Note: the PDK is modified. The flow below ran on ASAP7 with modified .lib files, in which the cells' delays, pin capacitances and power were randomly rescaled. The results are therefore not those of the original ASAP7. The other PDK files (.lef, .gds, wire RC) are unchanged.

`src/rtl/md_unit.sv`:
```
// md_unit: iterative RV32M multiply/divide unit, fixed XLEN+1 cycle latency.
package riscv_pkg;
  localparam int XLEN = 32;
endpackage

module md_unit #(
  parameter int XLEN = riscv_pkg::XLEN
) (
  input  logic            clk,
  input  logic            rst_n,
  input  logic            start,
  input  logic [2:0]      funct3,
  input  logic [XLEN-1:0] A,
  input  logic [XLEN-1:0] B,
  input  logic            flush,
  output logic            busy,
  output logic            done,
  output logic [XLEN-1:0] Result
);
  localparam int CW = $clog2(XLEN + 1);
  typedef enum logic [1:0] {IDLE, CALC, FIX} state_t;
  state_t st_q, st_d;
  logic [CW-1:0] cnt_q, cnt_d;
  logic [2:0] f_q, f_d;
  logic [XLEN-1:0] hi_q, hi_d, lo_q, lo_d, m_q, m_d, res_q;
  logic neg_q, neg_d, sa, sb;
  logic [XLEN-1:0] ma, mb, fix_val;
  logic [XLEN:0] sum, rem, trial;
  logic [2*XLEN-1:0] prod;
  assign busy = st_q != IDLE;
  assign done = st_q == FIX && !flush;
  assign Result = done ? fix_val : res_q;
  // hi:lo is the product for multiplies and remainder:quotient for divides
  always_comb begin
    sa = (funct3 inside {3'b001, 3'b010, 3'b100, 3'b110}) && A[XLEN-1];
    sb = (funct3 inside {3'b001, 3'b100, 3'b110}) && B[XLEN-1];
    ma = sa ? -A : A;
    mb = sb ? -B : B;
    sum = {1'b0, hi_q} + (lo_q[0] ? {1'b0, m_q} : '0);
    rem = {hi_q, lo_q[XLEN-1]};
    trial = rem - {1'b0, m_q};
    prod = neg_q ? -{hi_q, lo_q} : {hi_q, lo_q};
    fix_val = !f_q[2] ? (f_q[1:0] == 2'b00 ? prod[XLEN-1:0] : prod[2*XLEN-1:XLEN]) :
              f_q[1] ? (neg_q ? -hi_q : hi_q) : (neg_q ? -lo_q : lo_q);
    st_d = st_q;
    cnt_d = cnt_q;
    f_d = f_q;
    hi_d = hi_q;
    lo_d = lo_q;
    m_d = m_q;
    neg_d = neg_q;
    case (st_q)
      IDLE: if (start) begin
        st_d = CALC;
        cnt_d = '0;
        f_d = funct3;
        hi_d = '0;
        lo_d = funct3[2] ? ma : mb;
        m_d = funct3[2] ? mb : ma;
        // a zero divisor keeps the all-ones quotient unsigned
        neg_d = !funct3[2] ? sa ^ sb : funct3[1] ? sa : (sa ^ sb) && (B != '0);
      end
      CALC: if (cnt_q == CW'(XLEN)) st_d = FIX;
      else begin
        cnt_d = cnt_q + CW'(1);
        hi_d = !f_q[2] ? sum[XLEN:1] : trial[XLEN] ? rem[XLEN-1:0] : trial[XLEN-1:0];
        lo_d = !f_q[2] ? {sum[0], lo_q[XLEN-1:1]} : {lo_q[XLEN-2:0], !trial[XLEN]};
      end
      FIX: st_d = IDLE;
      default: st_d = IDLE;
    endcase
    if (flush) st_d = IDLE;
  end
  always_ff @(posedge clk) begin
    if (!rst_n) begin
      st_q <= IDLE;
      cnt_q <= '0;
      f_q <= '0;
      hi_q <= '0;
      lo_q <= '0;
      m_q <= '0;
      neg_q <= 1'b0;
      res_q <= '0;
    end else begin
      st_q <= st_d;
      cnt_q <= cnt_d;
      f_q <= f_d;
      hi_q <= hi_d;
      lo_q <= lo_d;
      m_q <= m_d;
      neg_q <= neg_d;
      res_q <= done ? fix_val : res_q;
    end
  end
endmodule

```
`config.mk`:
```
export PLATFORM = asap7
export DESIGN_NAME = md_unit
export DESIGN_NICKNAME = d
export VERILOG_FILES = /design/src/rtl/md_unit.sv
export SDC_FILE = /design/constraint.sdc
export NUM_CORES = 1
export LEC_CHECK = 0
export BUFFER_PORTS_ARGS = -buffer_cell BUFx2_ASAP7_75t_R
export CAP_MARGIN = 10
export CORE_MARGIN = 3
export CORE_UTILIZATION = 48
export CORNER = TC
export CTS_CLUSTER_DIAMETER = 15
export DETAILED_ROUTE_END_ITERATION = 6
export PLACE_DENSITY = 0.67
export SYNTH_ARGS = -nofsm -noshare
export SYNTH_HDL_FRONTEND = slang
export SYNTH_SLANG_ARGS = --single-unit
export TC_NLDM_LIB_FILES = /design/modified/asap7sc7p5t_AO_RVT_TT_nldm_211120.lib /design/modified/asap7sc7p5t_INVBUF_RVT_TT_nldm_220122.lib /design/modified/asap7sc7p5t_OA_RVT_TT_nldm_211120.lib /design/modified/asap7sc7p5t_SIMPLE_RVT_TT_nldm_211120.lib /design/modified/asap7sc7p5t_SEQ_RVT_TT_nldm_220123.lib
```
`constraint.sdc`:
```
# times in ps, capacitances in fF
create_clock -name clk -period 680 [get_ports clk]
set_input_delay 0 -clock clk [delete_from_list [all_inputs] [get_ports clk]]
set_output_delay 0 -clock clk [all_outputs]
set_load 2 [all_outputs]
```
`asap7_excerpts/config.mk`:
```
# Excerpt of asap7/config.mk
# The design's config.mk overrides what is set with ?=.
export DONT_USE_CELLS          = *x1p*_ASAP7* *xp*_ASAP7*
export DONT_USE_CELLS          += SDF* ICG*
export MIN_ROUTING_LAYER       ?= M2
export MIN_CLK_ROUTING_LAYER   ?= M4
export MAX_ROUTING_LAYER       ?= M7
```
`asap7_excerpts/tech.lef`:
```
# Excerpt of asap7/lef/asap7_tech_1x_201209.lef
LAYER M1
  TYPE ROUTING ;
  DIRECTION VERTICAL ;
  PITCH 0.036 ;
  WIDTH 0.018 ;
END M1
LAYER M2
  TYPE ROUTING ;
  DIRECTION HORIZONTAL ;
  WIDTH 0.018 ;
  PITCH 0.045 0.036 ;
END M2
LAYER M3
  TYPE ROUTING ;
  DIRECTION VERTICAL ;
  PITCH 0.036 ;
  WIDTH 0.018 ;
END M3
LAYER M4
  TYPE ROUTING ;
  DIRECTION HORIZONTAL ;
  PITCH 0.048 ;
  WIDTH 0.024 ;
END M4
LAYER M5
  TYPE ROUTING ;
  DIRECTION VERTICAL ;
  PITCH 0.048 ;
  WIDTH 0.024 ;
END M5
LAYER M6
  TYPE ROUTING ;
  DIRECTION HORIZONTAL ;
  PITCH 0.064 ;
  WIDTH 0.032 ;
END M6
LAYER M7
  TYPE ROUTING ;
  DIRECTION VERTICAL ;
  PITCH 0.064 ;
  WIDTH 0.032 ;
  TYPE ROUTING ;
  DIRECTION VERTICAL ;
END M7
# Excerpt of asap7/lef/asap7sc7p5t_28_R_1x_220121a.lef
SITE asap7sc7p5t
  CLASS CORE ;
  SIZE 0.054 BY 0.270 ;
END asap7sc7p5t
```
`asap7_excerpts/setRC.tcl`:
```
# Excerpt of asap7/setRC.tcl
# Resistance in kohm and capacitance in fF, per um of wire. Final timing uses extracted values instead.
set_layer_rc -layer M2 -resistance 4.62311E-02 -capacitance 1.84542E-01
set_layer_rc -layer M3 -resistance 3.63251E-02 -capacitance 1.53955E-01
set_layer_rc -layer M4 -resistance 2.03083E-02 -capacitance 1.89434E-01
set_layer_rc -layer M5 -resistance 1.93005E-02 -capacitance 1.71593E-01
set_layer_rc -layer M6 -resistance 1.18619E-02 -capacitance 1.76146E-01
set_layer_rc -layer M7 -resistance 1.25311E-02 -capacitance 1.47030E-01
set_wire_rc -signal -resistance 3.23151E-02 -capacitance 1.73323E-01
set_wire_rc -clock -resistance 5.13971E-02 -capacitance 1.44549E-01
```
`asap7_excerpts/modified/cells.lib`:
```
/* Modified .lib (not the original ASAP7 values) */
/* Excerpt of the modified library that the flow read. Cells: for some kinds of gate, the type with
   the most total area after synthesis. It also covers part of the worst setup path after layout.
   Some of that path's arcs have their delay table, with only the index points near the path's slews
   and loads. Of an arc's conditions, only those that set its delay on the path are kept. Further
   tables are examples, with their first few index points only. Units and nominal conditions, the
   same in each file, are given once. Everything else is left out. */
/* /design/modified/asap7sc7p5t_AO_RVT_TT_nldm_211120.lib (modified) */
library (asap7sc7p5t_AO_RVT_TT_nldm_211120) {
  delay_model : table_lookup;
  capacitive_load_unit (1,ff);
  leakage_power_unit : "1pW";
  time_unit : "1ps";
  voltage_unit : "1V";
  input_threshold_pct_fall : 50;
  input_threshold_pct_rise : 50;
  nom_voltage : 0.7;
  output_threshold_pct_fall : 50;
  output_threshold_pct_rise : 50;
  slew_lower_threshold_pct_fall : 10;
  slew_lower_threshold_pct_rise : 10;
  slew_upper_threshold_pct_fall : 90;
  slew_upper_threshold_pct_rise : 90;
  lu_table_template (delay_template_7x7_x1) {
    variable_1 : input_net_transition;
    variable_2 : total_output_net_capacitance;
  }
  cell (AO21x1_ASAP7_75t_R) {
    area : 0.08748;
    leakage_power () {
      value : 106.773;
    }
    pin (Y) {
      direction : output;
      function : "(A1 * A2) + (B)";
      max_capacitance : 46.08;
    }
    pin (A1) {
      direction : input;
      capacitance : 0.578266;
    }
    pin (A2) {
      direction : input;
      capacitance : 0.592821;
    }
    pin (B) {
      direction : input;
      capacitance : 0.593566;
    }
  }
  cell (AO32x1_ASAP7_75t_R) {
    area : 0.11664;
    pin (Y) {
      direction : output;
      function : "(A1 * A2 * A3) + (B1 * B2)";
      max_capacitance : 46.08;
      timing () {
        related_pin : "B2";
        timing_sense : positive_unate;
        timing_type : combinational;
        when : "(A1 * A2 * !A3 * B1)";
        cell_rise (delay_template_7x7_x1) {
          index_1 ("5, 10");
          index_2 ("0.72, 1.44");
          values ( \
            "12.937, 15.1857", \
            "13.5768, 15.8299" \
          );
        }
      }
    }
    pin (A1) {
      direction : input;
      capacitance : 0.522495;
    }
    pin (A2) {
      direction : input;
      capacitance : 0.433547;
    }
    pin (A3) {
      direction : input;
      capacitance : 0.48394;
    }
    pin (B1) {
      direction : input;
      capacitance : 0.460773;
    }
    pin (B2) {
      direction : input;
      capacitance : 0.417178;
    }
  }
}
/* /design/modified/asap7sc7p5t_INVBUF_RVT_TT_nldm_220122.lib (modified) */
library (asap7sc7p5t_INVBUF_RVT_TT_nldm_211120) {
  lu_table_template (delay_template_7x7_x1) {
    variable_1 : input_net_transition;
    variable_2 : total_output_net_capacitance;
  }
  cell (BUFx2_ASAP7_75t_R) {
    area : 0.0729;
    leakage_power () {
      value : 122.783;
    }
    pin (Y) {
      direction : output;
      function : "A";
      max_capacitance : 92.16;
    }
    pin (A) {
      direction : input;
      capacitance : 0.507565;
    }
  }
  cell (BUFx3_ASAP7_75t_R) {
    area : 0.08748;
    pin (Y) {
      direction : output;
      function : "A";
      max_capacitance : 92.16;
      timing () {
        related_pin : "A";
        timing_sense : positive_unate;
        timing_type : combinational;
        cell_fall (delay_template_7x7_x1) {
          index_1 ("80, 160");
          index_2 ("46.08, 92.16");
          values ( \
            "67.777, 106.245", \
            "77.7153, 116.228" \
          );
        }
      }
    }
    pin (A) {
      direction : input;
      capacitance : 0.59811;
    }
  }
  cell (INVx1_ASAP7_75t_R) {
    area : 0.04374;
    leakage_power () {
      value : 75.715;
    }
    pin (Y) {
      direction : output;
      function : "!A";
      max_capacitance : 46.08;
      timing () {
        related_pin : "A";
        timing_sense : negative_unate;
        timing_type : combinational;
        cell_rise (delay_template_7x7_x1) {
          index_1 ("5, 10");
          index_2 ("0.72, 1.44");
          values ( \
            "5.52572, 7.873", \
            "6.95949, 9.29272" \
          );
        }
      }
    }
    pin (A) {
      direction : input;
      capacitance : 0.663323;
    }
  }
}
/* /design/modified/asap7sc7p5t_OA_RVT_TT_nldm_211120.lib (modified) */
library (asap7sc7p5t_OA_RVT_TT_nldm_211120) {
  lu_table_template (delay_template_7x7_x1) {
    variable_1 : input_net_transition;
    variable_2 : total_output_net_capacitance;
  }
  cell (OA211x2_ASAP7_75t_R) {
    area : 0.11664;
    leakage_power () {
      value : 204.395;
    }
    pin (Y) {
      direction : output;
      function : "(A1 * B * C) + (A2 * B * C)";
      max_capacitance : 92.16;
      timing () {
        related_pin : "A2";
        timing_sense : positive_unate;
        timing_type : combinational;
        cell_rise (delay_template_7x7_x1) {
          index_1 ("20, 40");
          index_2 ("1.44, 2.88");
          values ( \
            "16.7947, 19.1293", \
            "19.9406, 22.2439" \
          );
        }
      }
    }
    pin (A1) {
      direction : input;
      capacitance : 0.53202;
    }
    pin (A2) {
      direction : input;
      capacitance : 0.56343;
    }
    pin (B) {
      direction : input;
      capacitance : 0.429255;
    }
    pin (C) {
      direction : input;
      capacitance : 0.440855;
    }
  }
}
/* /design/modified/asap7sc7p5t_SIMPLE_RVT_TT_nldm_211120.lib (modified) */
library (asap7sc7p5t_SIMPLE_RVT_TT_nldm_211120) {
  lu_table_template (delay_template_7x7_x1) {
    variable_1 : input_net_transition;
    variable_2 : total_output_net_capacitance;
  }
  power_lut_template (power_template_7x7_x1) {
    variable_1 : input_transition_time;
    variable_2 : total_output_net_capacitance;
  }
  cell (AND2x2_ASAP7_75t_R) {
    area : 0.08748;
    leakage_power () {
      value : 115.335;
    }
    pin (Y) {
      direction : output;
      function : "(A * B)";
      max_capacitance : 92.16;
      timing () {
        related_pin : "A";
        timing_sense : positive_unate;
        timing_type : combinational;
        cell_rise (delay_template_7x7_x1) {
          index_1 ("5, 10, 20");
          index_2 ("1.44, 2.88");
          values ( \
            "12.1654, 14.4087", \
            "12.9237, 15.1602", \
            "14.369, 16.6017" \
          );
        }
      }
      internal_power () {
        related_pin : "B";
        rise_power (power_template_7x7_x1) {
          index_1 ("5, 10");
          index_2 ("1.44, 2.88");
          values ( \
            "0.218871, 0.22878", \
            "0.214644, 0.224444" \
          );
        }
      }
    }
    pin (A) {
      direction : input;
      capacitance : 0.367328;
    }
    pin (B) {
      direction : input;
      capacitance : 0.400005;
    }
  }
  cell (MAJx2_ASAP7_75t_R) {
    area : 0.13122;
    leakage_power () {
      value : 196.641;
    }
    pin (Y) {
      direction : output;
      function : "(A * B) + (A * C) + (B * C)";
      max_capacitance : 92.16;
      timing () {
        related_pin : "A";
        timing_sense : positive_unate;
        timing_type : combinational;
        cell_rise (delay_template_7x7_x1) {
          index_1 ("5, 10, 20");
          index_2 ("1.44, 2.88, 5.76");
          values ( \
            "11.1213, 13.0948, 16.4455", \
            "11.8784, 13.8479, 17.1985", \
            "13.5384, 15.5002, 18.8504" \
          );
        }
      }
    }
    pin (A) {
      direction : input;
      capacitance : 0.567737;
    }
    pin (B) {
      direction : input;
      capacitance : 1.07132;
    }
    pin (C) {
      direction : input;
      capacitance : 0.91106;
    }
  }
  cell (NAND2x1_ASAP7_75t_R) {
    area : 0.08748;
    leakage_power () {
      value : 101.271;
    }
    pin (Y) {
      direction : output;
      function : "(!A) + (!B)";
      max_capacitance : 46.08;
      timing () {
        related_pin : "A";
        timing_sense : negative_unate;
        timing_type : combinational;
        cell_rise (delay_template_7x7_x1) {
          index_1 ("10, 20");
          index_2 ("1.44, 2.88, 5.76");
          values ( \
            "11.214, 15.478, 23.9659", \
            "13.8783, 18.1952, 26.6826" \
          );
        }
      }
    }
    pin (A) {
      direction : input;
      capacitance : 1.02979;
    }
    pin (B) {
      direction : input;
      capacitance : 1.02994;
    }
  }
  cell (NOR2x1_ASAP7_75t_R) {
    area : 0.08748;
    leakage_power () {
      value : 123.094;
    }
    pin (Y) {
      direction : output;
      function : "(!A * !B)";
      max_capacitance : 46.08;
      timing () {
        related_pin : "B";
        timing_sense : negative_unate;
        timing_type : combinational;
        cell_rise (delay_template_7x7_x1) {
          index_1 ("80, 160, 320");
          index_2 ("0.72, 1.44, 2.88");
          values ( \
            "17.1143, 22.6679, 31.2187", \
            "21.7289, 29.1381, 40.7747", \
            "27.441, 37.0519, 52.6391" \
          );
        }
      }
    }
    pin (A) {
      direction : input;
      capacitance : 1.11151;
    }
    pin (B) {
      direction : input;
      capacitance : 1.12907;
    }
  }
  cell (OR3x1_ASAP7_75t_R) {
    area : 0.08748;
    leakage_power () {
      value : 89.8957;
    }
    pin (Y) {
      direction : output;
      function : "(A) + (B) + (C)";
      max_capacitance : 46.08;
    }
    pin (A) {
      direction : input;
      capacitance : 0.473207;
    }
    pin (B) {
      direction : input;
      capacitance : 0.44245;
    }
    pin (C) {
      direction : input;
      capacitance : 0.442678;
    }
  }
  cell (OR4x1_ASAP7_75t_R) {
    area : 0.10206;
    pin (Y) {
      direction : output;
      function : "(A) + (B) + (C) + (D)";
      max_capacitance : 46.08;
      timing () {
        related_pin : "C";
        timing_sense : positive_unate;
        timing_type : combinational;
        cell_fall (delay_template_7x7_x1) {
          index_1 ("20, 40");
          index_2 ("0.72, 1.44");
          values ( \
            "30.4541, 33.6411", \
            "33.4636, 36.6403" \
          );
        }
      }
    }
    pin (A) {
      direction : input;
      capacitance : 0.47694;
    }
    pin (B) {
      direction : input;
      capacitance : 0.441484;
    }
    pin (C) {
      direction : input;
      capacitance : 0.438222;
    }
    pin (D) {
      direction : input;
      capacitance : 0.453786;
    }
  }
  cell (XNOR2x2_ASAP7_75t_R) {
    area : 0.16038;
    leakage_power () {
      value : 286.21;
    }
    pin (Y) {
      direction : output;
      function : "(A * B) + (!A * !B)";
      max_capacitance : 92.16;
      timing () {
        related_pin : "B";
        timing_sense : negative_unate;
        timing_type : combinational;
        when : "!A";
        cell_fall (delay_template_7x7_x1) {
          index_1 ("40, 80");
          index_2 ("1.44, 2.88, 5.76");
          values ( \
            "39.2105, 42.5957, 48.1142", \
            "44.4457, 47.8065, 53.3081" \
          );
        }
      }
      internal_power () {
        related_pin : "B";
        when : "!A";
        rise_power (power_template_7x7_x1) {
          index_1 ("5, 10, 20");
          index_2 ("1.44, 2.88, 5.76");
          values ( \
            "0.406444, 0.412949, 0.419342", \
            "0.403158, 0.409393, 0.415552", \
            "0.398319, 0.404554, 0.411063" \
          );
        }
      }
    }
    pin (A) {
      direction : input;
      capacitance : 1.05047;
    }
    pin (B) {
      direction : input;
      capacitance : 1.01558;
    }
  }
}
/* /design/modified/asap7sc7p5t_SEQ_RVT_TT_nldm_220123.lib (modified) */
library (asap7sc7p5t_SEQ_RVT_TT_nldm_220123) {
  lu_table_template (delay_template_7x7) {
    variable_1 : input_net_transition;
    variable_2 : total_output_net_capacitance;
  }
  power_lut_template (passive_power_template_7x1) {
    variable_1 : input_transition_time;
  }
  cell (DFFHQNx1_ASAP7_75t_R) {
    area : 0.2916;
    leakage_power () {
      value : 174.6;
    }
    pin (QN) {
      direction : output;
      function : "IQN";
      max_capacitance : 46.08;
    }
    pin (CLK) {
      direction : input;
      capacitance : 0.488978;
      internal_power () {
        when : "(!D * !QN)";
        fall_power (passive_power_template_7x1) {
          index_1 ("5, 10, 20");
          values ( \
            "0.464808, 0.462028, 0.45725" \
          );
        }
      }
    }
    pin (D) {
      direction : input;
      capacitance : 0.575587;
    }
    ff (IQN,IQNN) {
      clocked_on : "CLK";
      next_state : "!D";
    }
  }
  cell (DFFHQNx3_ASAP7_75t_R) {
    area : 0.32076;
    pin (QN) {
      direction : output;
      function : "IQN";
      max_capacitance : 92.16;
      timing () {
        related_pin : "CLK";
        timing_sense : non_unate;
        timing_type : rising_edge;
        cell_fall (delay_template_7x7) {
          index_1 ("5, 10");
          index_2 ("23.04, 46.08");
          values ( \
            "102.566, 130.136", \
            "104.214, 131.801" \
          );
        }
      }
    }
    pin (CLK) {
      direction : input;
      capacitance : 0.48952;
    }
    pin (D) {
      direction : input;
      capacitance : 0.57544;
    }
    ff (IQN,IQNN) {
      clocked_on : "CLK";
      next_state : "!D";
    }
  }
}
```
Results with the modified .lib:
======== Use of the excerpt's cells after synthesis ========
cells by type
  cell              count  total area (um^2)
  DFFHQNx1          140    40.824
  XNOR2x2           225    36.086
  AND2x2            229    20.033
  OA211x2           165    19.246
  AO21x1            202    17.671
  BUFx2             216    15.746
  NAND2x1           162    14.172
  OR3x1             113    9.885
  NOR2x1            84     7.348
  AO32x1            58     6.765
  INVx1             128    5.599
  MAJx2             29     3.805
  OR4x1             18     1.837
  other types (27)  609    73.512
  total             2378   272.529

======== Cell delays on the worst setup path of the routed design ========
Extracted parasitics: loads include the wires, and delays are computed at the effective capacitance, not at the whole load.
start of the path
  path kind ............................... reg2reg
  clock arrival at the launching flip-flop .. 60.5 ps
arc by arc
  cell      pins       edges         wire delay to the input (ps)  input slew (ps)  load (fF)  cell delay (ps)  arrival at the output (ps)
  DFFHQNx3  CLK to QN  rise to fall  0.0                           9.7              36.52      116.1            176.6
  BUFx3     A to Y     fall to fall  8.6                           114.9            48.98      55.7             240.9
  NOR2x1    B to Y     fall to rise  27.9                          131.9            2.24       32.7             301.5
  XNOR2x2   B to Y     rise to fall  0.2                           42.5             3.47       43.9             345.6
  AO32x1    A2 to Y    fall to fall  0.2                           19.5             3.83       24.9             370.6
  NAND2x1   A to Y     fall to rise  0.6                           19.4             2.43       16.6             387.9
  OA211x2   A2 to Y    rise to rise  0.1                           21.6             2.19       18.2             406.2
  AOI211x1  A2 to Y    rise to fall  0.2                           10.0             3.40       17.9             424.3
  OR4x1     C to Y     fall to fall  0.9                           31.4             1.11       33.9             459.0
  NAND2x1   B to Y     fall to rise  0.1                           13.2             1.10       9.5              468.6
  AO31x2    B to Y     rise to rise  0.1                           12.1             0.48       12.9             481.6
  AO32x1    B2 to Y    rise to rise  0.0                           5.4              0.71       12.9             494.6
end of the path
  arrival ................................. 494.7 ps
  required time ........................... 726.1 ps
  path slack .............................. 231.4 ps

Results with the modified .lib:
==> flow_summary.ini <==
[outcome]
status = complete, no violations

[setup_path]
rrSetupSlack_ps = 231
critPathMaxFanout = 45
crit_path_start = lo_q[0]
critPathCaptureType = flop
required_ps = 726
r2r-start = lo_q[0]
crit_arrival_ps = 495
critical_path_class = flop to flop
rr_endpoint = hi_q[24]
start_kind = flop
r2r_cells = 11

[place]
numPortBuffers = 104
gp_congestion = 0.661
dpl_cell_area_sq_um = 271
dp_hpwl_um = 6420

[sta]
min_period_over_period_pct = 66.0
rsz0062_at_grt = false
max_clock_freq_mhz = 2230
slew_violations = 0
skew_ps = 7.20
setup_viol = 0
min_period_ps = 449
finalHoldViolations = 0
tightest_slew_ps = 239
tns_ps = 0
relSlewSlack_pct = 25.4

[cts]
cts_buffers = 17
htree_levels = 4
cts-root-buf = BUFx8
clkTransAtPathRegs_ps = 10
clk_latency_ps = 63
cts_sinks = 140
cts.path.max_buffers = 2
cts_tree = built
postCtsResizedCells = 0

[yosys]
synthFlopType = DFFHQNx1
syn_avg_cell_area_sq_um = 0.115
yosysWarnings = 1
synth_cells = 2378
synth_cell_types = 40
async_flop_share_pct = 0
ys_seq_area_share_pct = 15.0
ys_ff_latch = 140
synthesis.area_sq_um = 273
syn-num-nets = 2451

[final_layout]
multi_input_area_sq_um = 210
nets = 2503
syn2layout_area_growth_pct = 5.39
finalInstanceArea_sq_um = 287
seq_area_sq_um = 40.9
diodes = 0
fillers = 2899
drive_above_1_share_pct = 49.3

[die]
die_w_um = 29.8
core.rowCount = 87
ios = 105
die_area_sq_um = 890
coreArea_sq_um = 558
start_util_pct = 48.8
die_h_um = 29.8

[detailed_routing]
viasPerCell = 9.03
routedWlPerCell_um = 3.20
vias = 23600
route.m3.wl_um = 3900
m2Wirelength_um = 3010
ant_nets = 0
wl_m4_um = 1200
drt_drc_violations_left = 0
wirelength_um = 8380
first_pass_iters = 6
drt_iter0_markers = 782

[global_route]
grt_pass1_vias = 20500
grt_util_all_layers_pct = 10.9
grt_pass1_wl_um = 12200
grt_overflow = 0
grt_max_degree = 89

[hold_path]
hold_path.class = input port to flop
min_from = start
hold_end = cnt_q[3]
holdPathStages = 5

[power_and_ir_drop]
p_sw_w = 0.000378
clkPwrFrac_pct = 28.0
p_per_area_nw_per_um2 = 3340
p_int_w = 0.000582
swShare_pct = 39.3
power_leakage_nw = 282
ir_drop_mv = 2.17
p_comb_share_pct = 45.1
seq_power_share_pct = 26.9

[run]
drv_cap = 0
==> layout by cell type, fill, tap and decap left out, types with 12 or more instances in the layout <==
cell	netlist	layout
BUFx2	216	239
AND2x2	229	229
XNOR2x2	225	225
AO21x1	202	202
OA211x2	165	165
NAND2x1	162	162
DFFHQNx1	140	137
INVx1	128	127
OA21x2	124	124
OR3x1	113	113
AND3x1	100	100
NOR2x1	84	84
OR2x2	59	59
AO32x1	58	58
XOR2x2	56	56
OAI21x1	42	42
AO221x1	39	39
AND4x1	37	37
AOI21x1	30	30
MAJx2	29	29
AOI211x1	25	25
OR4x1	18	18
BUFx16f	0	16
AO22x1	15	15
AND5x1	12	12
==> logic make-up (layout without fill, tap and decap cells) <==
kind of cell | count (synthesis) | after routing | share of synthesized area (%)
XOR/XNOR | 281 | 281 | 16.5
adder cells (fa/ha/maj) | 31 | 31 | 1.55
AND/OR/NAND/NOR | 834 | 834 | 27.6
flip-flops | 140 | 140 | 15.0
buffers and inverters | 344 | 409 | 7.83
AO/OA/AOI/OAI | 748 | 748 | 31.6
==> stage by stage <==
| stage | hold WS (ps) | power, W | util (%) | std cells | worst slack [ps] |
|---|---|---|---|---|---|
| after floorplan | 1.44 | 0.000614 | - | 2378 | 219 |
| after global placement | 15.0 | 0.000668 | 48.5 | 2451 | 256 |
| after detailed placement | 15.6 | 0.000671 | 48.5 | 2451 | 252 |
| after CTS | 0.00555 | 0.000953 | 51.5 | 2617 | 250 |
| after global routing | 1.92 | 0.000985 | 51.5 | 2617 | 228 |
| final | 3.74 | 0.000960 | 51.5 | 2617 | 231 |
==> critical path, stage by stage (launching register included) <==
cell	delay, ps
DFFHQNx3	116
BUFx3	56
NOR2x1	33
XNOR2x2	44
AO32x1	25
NAND2x1	17
OA211x2	18
AOI211x1	18
OR4x1	34
NAND2x1	9
AO31x2	13
AO32x1	13
==> cells in the mapped netlist (30+ instances only) <==
library cell,count,area (sq um)
AOI21x1,30,3.50
NOR2x1,84,7.35
OA211x2,165,19.2
AND2x2,229,20.0
AND4x1,37,3.78
AND3x1,100,8.75
DFFHQNx1,140,40.8
OA21x2,124,12.7
INVx1,128,5.60
AO21x1,202,17.7
OR2x2,59,5.16
AO32x1,58,6.77
XNOR2x2,225,36.1
OAI21x1,42,4.90
NAND2x1,162,14.2
XOR2x2,56,8.98
BUFx2,216,15.7
AO221x1,39,5.69
OR3x1,113,9.89
==> area by class of cell <==
cell class | count | share of cell area [%]
clock buffers | 20 | 1.95
clock inverters | 12 | 0.452
inverters | 128 | 1.95
multi-input cells | 1894 | 73.2
flip-flops and latches | 140 | 14.2
well taps | 174 | 1.77
repair buffers | 249 | 6.40
==> state kept, by name, indices dropped and copies added, names as in the netlist <==
name,flops
m_q,32
cnt_q,6
res_q,32
lo_q,32
f_q,3
neg_q,1
st_q,2
hi_q,32
==> power by group through the flow <==
| stage | Sequential (W) | Clock, W | Combinational (W) |
|---|---|---|---|
| CTS | 0.000257 | 0.000270 | 0.000426 |
| global placement | 0.000260 | 0 | 0.000408 |
| global route | 0.000259 | 0.000280 | 0.000446 |
| detailed placement | 0.000261 | 0 | 0.000411 |
| finish | 0.000258 | 0.000269 | 0.000433 |
| floorplan | 0.000228 | 0 | 0.000386 |
==> per-layer routing <==
metal | track usage, % | share of wire, %
M7 | 0 | 0
M6 | 0 | 0.048
M5 | 2.69 | 3.1
M4 | 4.42 | 14
M3 | 21.2 | 47
M2 | 24.5 | 36
==> how the worst max path moves through the flow <==
stage	to	slack (ps)	depth (start not counted)
6_report	hi_q[24]	231	11
5_1_grt	hi_q[24]	228	11
3_3_place_gp	hi_q[29]	256	10
3_5_place_dp	hi_q[26]	252	10
4_1_cts	hi_q[29]	250	10
2_1_floorplan	hi_q[29]	219	18
==> repair_timing <==
action                    4_1_cts  5_1_grt
hold endpoints to repair       58        0
setup buffers                   0        0
hold buffers                  134        0
(Power assumes the default switching activity.)
